File: src/rtl/controller_sequencer.sv
// Six-phase ring-counter sequencer producing the 12-bit control word for a SAP-1 style CPU.
// Optional instruction counter output is enabled by defining INSTR_COUNT_EN.
module controller_sequencer (
    input  logic        clk,
    input  logic        clear,
    input  logic [3:0]  opcode,
    output logic [11:0] con,
    output logic [5:0]  t_state,
    output logic        hlt
`ifdef INSTR_COUNT_EN
    ,
    output logic [7:0]  instr_count
`endif
);

    typedef enum logic [5:0] {
        T1 = 6'b000001,
        T2 = 6'b000010,
        T3 = 6'b000100,
        T4 = 6'b001000,
        T5 = 6'b010000,
        T6 = 6'b100000
    } ring_t;

    typedef enum logic [3:0] {
        OP_LDA = 4'b0000,
        OP_ADD = 4'b0001,
        OP_SUB = 4'b0010,
        OP_OUT = 4'b1110,
        OP_HLT = 4'b1111
    } op_t;

    // Control word bit order: Cp Ep Lm_n CE_n Li_n Ei_n La_n Ea Su Eu Lb_n Lo_n.
    localparam logic [11:0] CON_IDLE   = 12'h3E3;
    localparam logic [11:0] CON_FETCH1 = 12'h5E3;
    localparam logic [11:0] CON_FETCH2 = 12'hBE3;
    localparam logic [11:0] CON_FETCH3 = 12'h263;
    localparam logic [11:0] CON_MAR_IR = 12'h1A3;
    localparam logic [11:0] CON_LDA_T5 = 12'h2C3;
    localparam logic [11:0] CON_ALU_T5 = 12'h2E1;
    localparam logic [11:0] CON_ADD_T6 = 12'h3C7;
    localparam logic [11:0] CON_SUB_T6 = 12'h3CF;
    localparam logic [11:0] CON_OUT_T4 = 12'h3F2;

    ring_t ring_q;
    ring_t ring_d;
    logic  ring_valid;
    logic  hlt_d;

    // NOTE: every variable written here gets a default first so no latch is inferred.
    always_comb begin
        ring_d     = T1;
        ring_valid = 1'b1;
        hlt_d      = hlt;
        case (ring_q)
            T1: ring_d = T2;
            T2: ring_d = T3;
            T3: ring_d = T4;
            T4: ring_d = (opcode == OP_HLT) ? T4 : T5;
            T5: ring_d = T6;
            T6: ring_d = T1;
            default: begin
                ring_d     = T1;
                ring_valid = 1'b0;
            end
        endcase

        // A halted ring holds position; a corrupted ring always reloads T1.
        if (hlt && ring_valid) begin
            ring_d = ring_q;
        end

        if (!hlt && ring_q == T4 && opcode == OP_HLT) begin
            hlt_d = 1'b1;
        end
    end

    // NOTE: sequential state uses non-blocking assignments so all registers update together.
    always_ff @(posedge clk or posedge clear) begin
        if (clear) begin
            ring_q <= T1;
            hlt    <= 1'b0;
        end else begin
            ring_q <= ring_d;
            hlt    <= hlt_d;
        end
    end

    assign t_state = ring_q;

    always_comb begin
        con = CON_IDLE;
        if (!hlt) begin
            case (ring_q)
                T1: con = CON_FETCH1;
                T2: con = CON_FETCH2;
                T3: con = CON_FETCH3;
                T4: begin
                    case (opcode)
                        OP_LDA, OP_ADD, OP_SUB: con = CON_MAR_IR;
                        OP_OUT:                 con = CON_OUT_T4;
                        default:                con = CON_IDLE;
                    endcase
                end
                T5: begin
                    case (opcode)
                        OP_LDA:         con = CON_LDA_T5;
                        OP_ADD, OP_SUB: con = CON_ALU_T5;
                        default:        con = CON_IDLE;
                    endcase
                end
                T6: begin
                    case (opcode)
                        OP_ADD:  con = CON_ADD_T6;
                        OP_SUB:  con = CON_SUB_T6;
                        default: con = CON_IDLE;
                    endcase
                end
                default: con = CON_IDLE;
            endcase
        end
    end

`ifdef INSTR_COUNT_EN
    // Counts completed instructions; T6 can never be the halted position.
    always_ff @(posedge clk or posedge clear) begin
        if (clear) begin
            instr_count <= 8'd0;
        end else if (!hlt && ring_q == T6) begin
            instr_count <= instr_count + 8'd1;
        end
    end
`endif

endmodule

File: config.mk
export PLATFORM = ihp-sg13g2
export DESIGN_NAME = controller_sequencer
export DESIGN_NICKNAME = d
export VERILOG_FILES = /design/src/rtl/controller_sequencer.sv
export SDC_FILE = /design/constraint.sdc
export NUM_CORES = 1
export LEC_CHECK = 0
export BUFFER_PORTS_ARGS = -buffer_cell sg13g2_buf_4
export CORE_AREA = 30 30 93 96
export CTS_BUF_LIST = sg13g2_buf_4
export DETAILED_ROUTE_END_ITERATION = 10
export DIE_AREA = 0 0 123 126
export GPL_TIMING_DRIVEN = 0
export PLACE_DENSITY_LB_ADDON = 0.15
export RECOVER_POWER = 100
export REMOVE_ABC_BUFFERS = 1
export SKIP_LAST_GASP = 1
export SYNTH_ARGS = -nofsm -noshare
export SYNTH_HDL_FRONTEND = slang
export SYNTH_SLANG_ARGS = --single-unit
File: constraint.sdc
create_clock -name clk -period 1.1 [get_ports clk]
set_input_delay 0.055 -clock clk [delete_from_list [all_inputs] [get_ports clk]]
set_output_delay 0.055 -clock clk [all_outputs]
set_load 0.01 [all_outputs]
==> out/metrics.csv, run 1 <==
metric;value;unit
synth_top_area_share;26.62;%
tightest_slew;0.2059;ns
setup_viol_count_final;13;
setup.worst_path.start_class;flip-flop;
layout_area_growth_over_synthesis;56.20;%
tritoncts.num_buffers;3;
global_route.usage.total;3.395;%
clk_transition_reported_paths;0.04;ns
max_fanout_violation_count;0;
layout-drive-gt1-share;37.18;%
wl_per_cell;25.67;µm
failed_checks;setup timing;
clock_sink_count;7;
yosys.cell_types.count;31;
grt_antenna_before_repair;0;
pin_count_of_the_biggest_net_entering_global_routing;9;
std_cell_rows;17;
placement.cell_area;1579;µm²
drv_slew;0;
via_count;929;
cts.hold.buffers_added;0;
design.final.nets;163;
r2r-start;t_state[3];
clk_latency;0.16;ns
min-delay-path-class;in -> reg;
first_global_vias;857;
post-synth-top-area-cell;dfrbpq_1;
core_region_area;4010;µm²
final.setup_skew;0.002402;ns
vias_per_cell;5.955;
top_layer;Metal4;
layout.cells.most_common;buf_1;
gr-total-overflow;0;
wl_metal3;1863;µm
dieHeight;126;µm
ys_seq_area_share;26.62;%
rsz_0062_raised_after_global_routing;true;
drt-metal2-wl;1796;µm
setup_tns_final;-1.362;ns
maxClockFrequency;0.7491;GHz
dieArea;15500;µm²
max-vdd-ir-drop;2158;µV
detailroute.wirelength.metal4;344;µm
worst_setup_path_end_kind;output pin;
leakagePower;136.1;nW
power_per_cell_area;265.4;nW/µm²
clock_tree_from_tritoncts;built;
run_status;finished with violations;
cp.required;1.04;ns
crit_arrival;1.28;ns
post-route-cell-area;2012;µm²
finalPower;0.5340;mW
gp_congestion;0.5223;
synth_compound_area_share;9.147;%
synth_comb_area_leader;simple AND/OR/NAND/NOR gates;
layout_worst_path_cycle_share;121.4;%
totalWireLength;4004;µm
die_width;123;µm
yosysWarnings;1;
timing.max_cap.violations;0;
syn_area_per_cell;13.85;µm²
grt_pass1_wl;5832;µm
dp.final_hpwl;2738;µm
hold-worst-slack;0.2059;ns
synth_seq_cells;7;
syn_area;1288;µm²
detail_route.iter0.violations;70;
final_cell_mix;buf_1 (26), buf_4 (21), nand2_1 (12);
clk_root_buffer_cell;buf_4;
inserted_diodes;0;
synthSimpleGateAreaFrac;41.13;%
cts.path.max_buffers;2;
worstSetupStartpoint;t_state[0];
crit_path_max_fanout;6;
synth_xor_xnor_area_share;5.634;%
multiInputGateArea;827.4;µm²
syn_inst;93;
criticalPathCategory;reg -> out;
floorplan.tapcells;0;
postLayoutSetupSlackWorst;-0.2349;ns
hold_viol;0;
fillerInstances;256;
critical_hold_path_startpoint;opcode[2];
synth_area_leaders;dfrbpq_1 (27%), nand2_1 (7.3%), o21ai_1 (4.9%);
buffer_ports.inserted;24;
initial_utilization;32.13;%
yosys-mux-area-fraction;5.775;%
antenna_left;0;
maxSlewHeadroom;91.79;%
drt_pass1_iterations;4;
cts-htree-levels;1;
timing.final.crit_period;1.335;ns
postLayoutCoreUtil;50.18;%
io-pin-count;25;
sequential_cell_area;353.8;µm²
route.detailed.drc;0;
sequential cells by signal, summed over array words and instances, names as in the netlist:
| signal | flops |
|---|---|
| t_state | 6 |
| hlt | 1 |
path summary, 6_finish.rpt:
path / endpoint / slack (ns) / cells past startpoint
min: hlt / 0.21 / 4
max in group asynchronous: t_state[0] / 0.69 / 2
min in group asynchronous: t_state[5] / 0.39 / 2
max reg2reg: t_state[5] / -0.05 / 7
min reg2reg: t_state[1] / 0.38 / 2
max: con[1] / -0.23 / 8
per-layer routing:
layer	track usage, %	up-vias
Metal1	-	459
Metal2	7.828	419
Metal3	5.853	51
Metal4	0.1494	0
Metal5	0	-
cell usage after synthesis:
cell       n
nand2_1   13
inv_1      9
dfrbpq_1   7
o21ai_1    7
nand3_1    5
nor2_1     4
or4_1      4
a22oi_1    3
mux2_1     3
nand2b_1   3
nand4_1    3
nor3_1     3
nor4_1     3
xnor2_1    3
and4_1     2
buf_8      2
nor2b_1    2
nor4_2     2
or2_2      2
xor2_1     2
a21o_1     1
a21oi_1    1
and2_1     1
buf_16     1
buf_2      1
mux2_2     1
nor2_2     1
nor2b_2    1
nor3_2     1
or2_1      1
or3_1      1
critical path, cell delays in order, from the launching register on:
cell and delay [ns]:
dfrbpq_2 0.19, buf_8 0.08, buf_1 0.08, xor2_1 0.10, or4_1 0.17, and4_1 0.11
nor3_2 0.12, nand4_1 0.14, buf_4 0.11
report_power, final:
group | switching, mW | internal (mW)
Combinational | 0.0137 | 0.0138
Clock | 0.0645 | 0.102
Sequential | 0 | 0.340
layout make-up:
cell class,instances,area share (%)
multi-input cells,73,41.12
repair buffers,63,35.80
flip-flops and latches,7,17.58
inverters,9,3.066
clock buffers,3,2.164
clock inverters,1,0.2705
through the flow:
stage	setup WS (ns)	cells
floorplan	-0.02085	89
finish	-0.2349	156
global placement	-0.3515	113
detailed placement	-0.4120	119
CTS	-0.2294	141
global route	-0.3012	156
logic make-up after synthesis:
| logic type | count (synthesis) |
|---|---|
| buffers and inverters | 13 |
| XOR/XNOR | 5 |
| AND/OR/NAND/NOR | 52 |
| multiplexers | 4 |
| flip-flops | 7 |
| AO/OA/AOI/OAI | 12 |
what timing repair did:
item,4_1_cts,5_1_grt
setup endpoints to repair,17,15
pin swaps,11,11
setup buffers,20,15
gates resized for setup,18,19
Note: power is estimated with default switching activity, not from simulation.
==> run 2: changes to the inputs <==
Settings changed: ABC_AREA set to 1.
==> out/metrics.csv, run 2 <==
metric;value;unit
grt_pass1_wl;4838;µm
criticalPathCategory;reg -> out;
tightest_slew;0.1877;ns
maxSlewHeadroom;92.51;%
synth.cells.most_frequent;nand2_1 (23), inv_1 (19), nand3_1 (14);
route.detailed.drc;0;
via_count;781;
max_fanout_violation_count;0;
final.setup_skew;0.0002362;ns
synth_flop_cell;dfrbpq_1;
placement.cell_area;1439;µm²
switching_power;0.06812;mW
power_per_cell_area;291.8;nW/µm²
totalWireLength;3324;µm
timing.max_cap.violations;0;
power.share.combinational;4.4;%
max-vdd-ir-drop;1721;µV
drt_pass1_iterations;4;
crit_arrival;1.14;ns
grt_antenna_before_repair;0;
first_global_vias;744;
ys_seq_area_share;31.45;%
min-delay-path-class;in -> reg;
worst_path_cell_chain;nor2_2 > nand2_2 > a21oi_2 > nor2_2 > nand3_1 > buf_4 > and2_2 > nand2_1 > buf_4;
sequential_cell_area;353.8;µm²
dpl_worst_slack;-0.1944;ns
yosys.cell_count.top_type;nand2_1;
gr-total-overflow;0;
timing.critical_path.max_delay_family;simple AND/OR/NAND/NOR gates;
pin_count_of_the_biggest_net_entering_global_routing;9;
clk_transition_reported_paths;0.03;ns
gp_congestion;0.5107;
failed_checks;setup timing;
initial_utilization;27.19;%
layout_worst_path_cycle_share;108.6;%
cts.path.max_buffers;2;
worst_path_largest_cell_delay;0.20;ns
timing.final.crit_period;1.194;ns
pwr-share-seq;65.3;%
buffer_ports.inserted;24;
std_cell_rows;17;
clock_tree_from_tritoncts;built;
dieArea;15500;µm²
layout_area_growth_over_synthesis;63.56;%
post-synth-top-area-cell;dfrbpq_1;
cp.required;1.04;ns
post-route-cell-area;1784;µm²
syn_area_per_cell;10.90;µm²
run_status;finished with violations;
wl_per_cell;21.31;µm
tritoncts.num_buffers;3;
rsz_0062_raised_after_global_routing;true;
syn_inst;100;
postLayoutSetupSlackWorst;-0.09435;ns
inserted_diodes;0;
leakagePower;148.5;nW
worst_setup_path_end_kind;output pin;
setup_viol_count_final;7;
core_region_area;4010;µm²
dieHeight;126;µm
drv_slew;0;
p_int;0.4522;mW
fillerInstances;265;
vias_per_cell;5.006;
floorplan.tapcells;0;
layout-drive-gt1-share;35.26;%
cts-htree-levels;1;
synth_area_leaders;dfrbpq_1 (31%), nand2_1 (15%), nand3_1 (12%);
maxClockFrequency;0.8373;GHz
design.final.nets;163;
largest_register_ffs;6;
global_route.usage.total;2.816;%
syn_area;1090;µm²
crit_path_max_fanout;5;
power_frac_clock;30.3;%
hold_viol;0;
clock_sink_count;7;
yosysWarnings;1;
netSwitchingFraction;13.09;%
synth_top_area_share;31.45;%
setup.worst_path.start_class;flip-flop;
clk_root_buffer_cell;buf_4;
layout.cells.most_common;buf_1;
multiInputGateArea;669.5;µm²
die_width;123;µm
timing.critical_path.buf_inv;2;
slowest_cell_on_the_critical_path;dfrbpq_2;
yosys.cell_types.count;19;
synth_seq_cells;7;
final_cell_mix;buf_1 (26), buf_4 (25), inv_1 (20);
clk_latency;0.16;ns
antenna_left;0;
io-pin-count;25;
dp.final_hpwl;2465;µm
detail_route.iter0.violations;33;
==> run 2: changes by cell type after synthesis, sizes merged, moves of 3 or more <==
cell,before,now
xnor2,3,0
nand3,5,14
nor2,5,11
nand2,13,23
or2,3,0
a22oi,3,0
o21ai,7,3
inv,9,20
mux2,4,0
or4,4,0
nor4,5,2
==> run 2: cell type report <==
cell class,count,share of cell area (%)
Clock inverter,1,0.3052
Timing Repair Buffer,54,33.47
Sequential cell,7,19.84
Inverter,20,6.409
Multi-Input combinational cell,71,37.54
Clock buffer,3,2.441
==> run 2: through the flow <==
stage / util (%) / setup TNS, ns / hold WS [ns] / instances / total power [mW]
after floorplan: - / 0 / 0.1520 / 98 / 0.3503
after global placement: 35.34 / -0.9478 / 0.3063 / 122 / 0.3645
after detailed placement: 35.88 / -1.385 / 0.3056 / 125 / 0.3648
after CTS: 42.76 / -0.3396 / 0.1859 / 151 / 0.5244
after global routing: 44.48 / -1.257 / 0.2304 / 156 / 0.5396
final: 44.48 / -0.4033 / 0.1900 / 156 / 0.5204
==> run 2: worst min-delay path, cell delays in order <==
cell and delay [ns]:
buf_4 0.06, nand2_1 0.04, inv_1 0.04, nand4_1 0.06, nand2_1 0.05
==> run 2: routing by layer <==
| layer | wire [µm] | GRT usage, % | vias to the layer above |
|---|---|---|---|
| Metal4 | 56 | 0 | 0 |
| Metal5 | 0 | 0 | - |
| Metal2 | 1862 | 7.290 | 336 |
| Metal3 | 1405 | 4.345 | 11 |
| Metal1 | - | - | 434 |
==> run 2: power groups by stage <==
stage / registers, mW / clock network (mW) / logic [mW]
finish: 0.340 / 0.158 / 0.0228
detailed placement: 0.342 / 0 / 0.0228
floorplan: 0.342 / 0 / 0.00828
global route: 0.339 / 0.175 / 0.0256
global placement: 0.342 / 0 / 0.0225
CTS: 0.340 / 0.162 / 0.0230
==> run 2: logic make-up after synthesis <==
kind of cell / share of synthesized area (%)
DFF: 31.45
and+or+nand+nor: 49.75
buffers and inverters: 12.48
AOI/OAI and AO/OA: 6.323
==> run 2: timing repair <==
item | 4_1_cts | 5_1_grt
setup endpoints to repair | 12 | 16
gates resized for setup | 18 | 9
setup buffers | 22 | 9
pin swaps | 5 | 5
hold buffers | 0 | 0
==> run 2: final timing paths <==
path	startpoint	endpoint	slack, ns	cells after the start
setup / recovery	t_state[4]	con[1]	-0.09	9
hold / removal	opcode[0]	hlt	0.19	5
setup reg to reg	t_state[4]	t_state[3]	-0.02	11
hold reg to reg	t_state[2]	t_state[2]	0.34	2
max in group asynchronous	clear	t_state[1]	0.69	2
min in group asynchronous	clear	t_state[3]	0.39	2
==> run 3: changes to the inputs <==
Settings changed: SKIP_CTS_REPAIR_TIMING set to 1.
==> out/metrics.csv, run 3 (same netlist as run 2, synthesis figures left out) <==
metric;value;unit
timing.final.crit_period;1.198;ns
crit_path_max_fanout;4;
core_region_area;4010;µm²
netSwitchingFraction;13.01;%
largest_register_ffs;6;
clk_transition_reported_paths;0.03;ns
initial_utilization;27.19;%
setup_tns_final;-0.4173;ns
hold_viol;0;
pwr-share-seq;65.3;%
dpl_worst_slack;-0.1944;ns
rsz_0062_raised_after_global_routing;true;
drv_slew;0;
global_route.usage.total;2.506;%
gr-total-overflow;0;
run_status;finished with violations;
grt_antenna_before_repair;0;
stdcell_count;149;
clock_tree_from_tritoncts;built;
detail_route.iter0.violations;20;
clk_latency;0.16;ns
layout_worst_path_cycle_share;108.9;%
tritoncts.num_buffers;3;
first_global_vias;656;
die_width;123;µm
maxSlewHeadroom;92.53;%
layout.cells.most_common;buf_4;
setup.worst_path.start_class;flip-flop;
post_placement_cell_count;125;
totalWireLength;3069;µm
tightest_slew;0.1874;ns
hold-worst-slack;0.1887;ns
gp_congestion;0.5107;
criticalPathCategory;reg -> out;
antenna_left;0;
postLayoutSetupSlackWorst;-0.09762;ns
post-route-cell-area;1733;µm²
via_count;729;
worst_path_cell_chain;inv_4 > nor2_2 > nand3_1 > nand3_1 > buf_4 > and2_2 > nand2_2 > buf_4;
cts-htree-levels;1;
vias_per_cell;4.893;
io-pin-count;25;
max-vdd-ir-drop;1432;µV
min-delay-path-class;in -> reg;
buffer_ports.inserted;24;
inserted_diodes;0;
power.share.combinational;4.4;%
postLayoutCoreUtil;43.21;%
pin_count_of_the_biggest_net_entering_global_routing;9;
route.detailed.drc;0;
design.final.nets;156;
p_int;0.4522;mW
final.setup_skew;0.0002037;ns
timing.max_cap.violations;0;
placement.cell_area;1439;µm²
floorplan.tapcells;0;
std_cell_rows;17;
drt_pass1_iterations;4;
grt_pass1_wl;4276;µm
finalPower;0.5200;mW
setup_viol_count_final;6;
clk_root_buffer_cell;buf_4;
maxClockFrequency;0.8350;GHz
cts.path.max_buffers;2;
cp.required;1.04;ns
failed_checks;setup timing;
worst_setup_path_end_kind;output pin;
wl_per_cell;20.60;µm
power_frac_clock;30.2;%
max_fanout_violation_count;0;
final_cell_mix;buf_4 (28), inv_1 (19), buf_1 (19);
layout-drive-gt1-share;38.26;%
dieArea;15500;µm²
worst_path_largest_cell_delay;0.20;ns
slowest_cell_on_the_critical_path;dfrbpq_2;
layout_area_growth_over_synthesis;58.90;%
clock_sink_count;7;
dieHeight;126;µm
dp.final_hpwl;2465;µm
crit_arrival;1.14;ns
power_per_cell_area;300.1;nW/µm²
switching_power;0.06767;mW
leakagePower;149.1;nW
run 3: cell types whose count changed in the layout (fill, tap and decap cells not counted), sizes merged:
cell  before  now
buf       56   49
run 3: worst paths after layout:
kind                       startpoint    endpoint  slack, ns  cells after the start
max in group asynchronous       clear         hlt       0.69                      2
min                         opcode[0]         hlt       0.19                      5
min reg2reg                t_state[5]  t_state[5]       0.32                      2
min in group asynchronous       clear  t_state[4]       0.39                      2
max                        t_state[0]      con[8]       -0.1                      8
max reg2reg                t_state[0]  t_state[3]          0                      9
run 3: cell type report:
cell class	instances	area [µm²]
multi-input combinational	71	680.4
fill	274	2277
clock buffer	3	43.55
inverter	20	116.1
timing repair buffer	47	533.4
sequential	7	353.8
clock inverter	1	5.443
run 3: per-layer routing:
layer / track usage, % / vias to the layer above / wire [µm]
Metal5: 0 / - / 0
Metal4: 0 / 0 / 25
Metal3: 4.187 / 7 / 1361
Metal2: 6.065 / 304 / 1682
Metal1: - / 418 / -
run 3: power groups by stage:
stage	clock network, mW	registers [mW]	logic (mW)
after floorplan	0	0.342	0.00828
after global placement	0	0.342	0.0225
after detailed placement	0	0.342	0.0228
after CTS	0.162	0.339	0.0230
after global routing	0.175	0.339	0.0260
final	0.157	0.340	0.0231
run 3: worst max-delay path: cells and delay by family, from the launching register on:
kind / cells / cell delay (ns)
buffers and inverters: 3 / 0.23
DFF: 1 / 0.20
and+or+nand+nor: 5 / 0.53
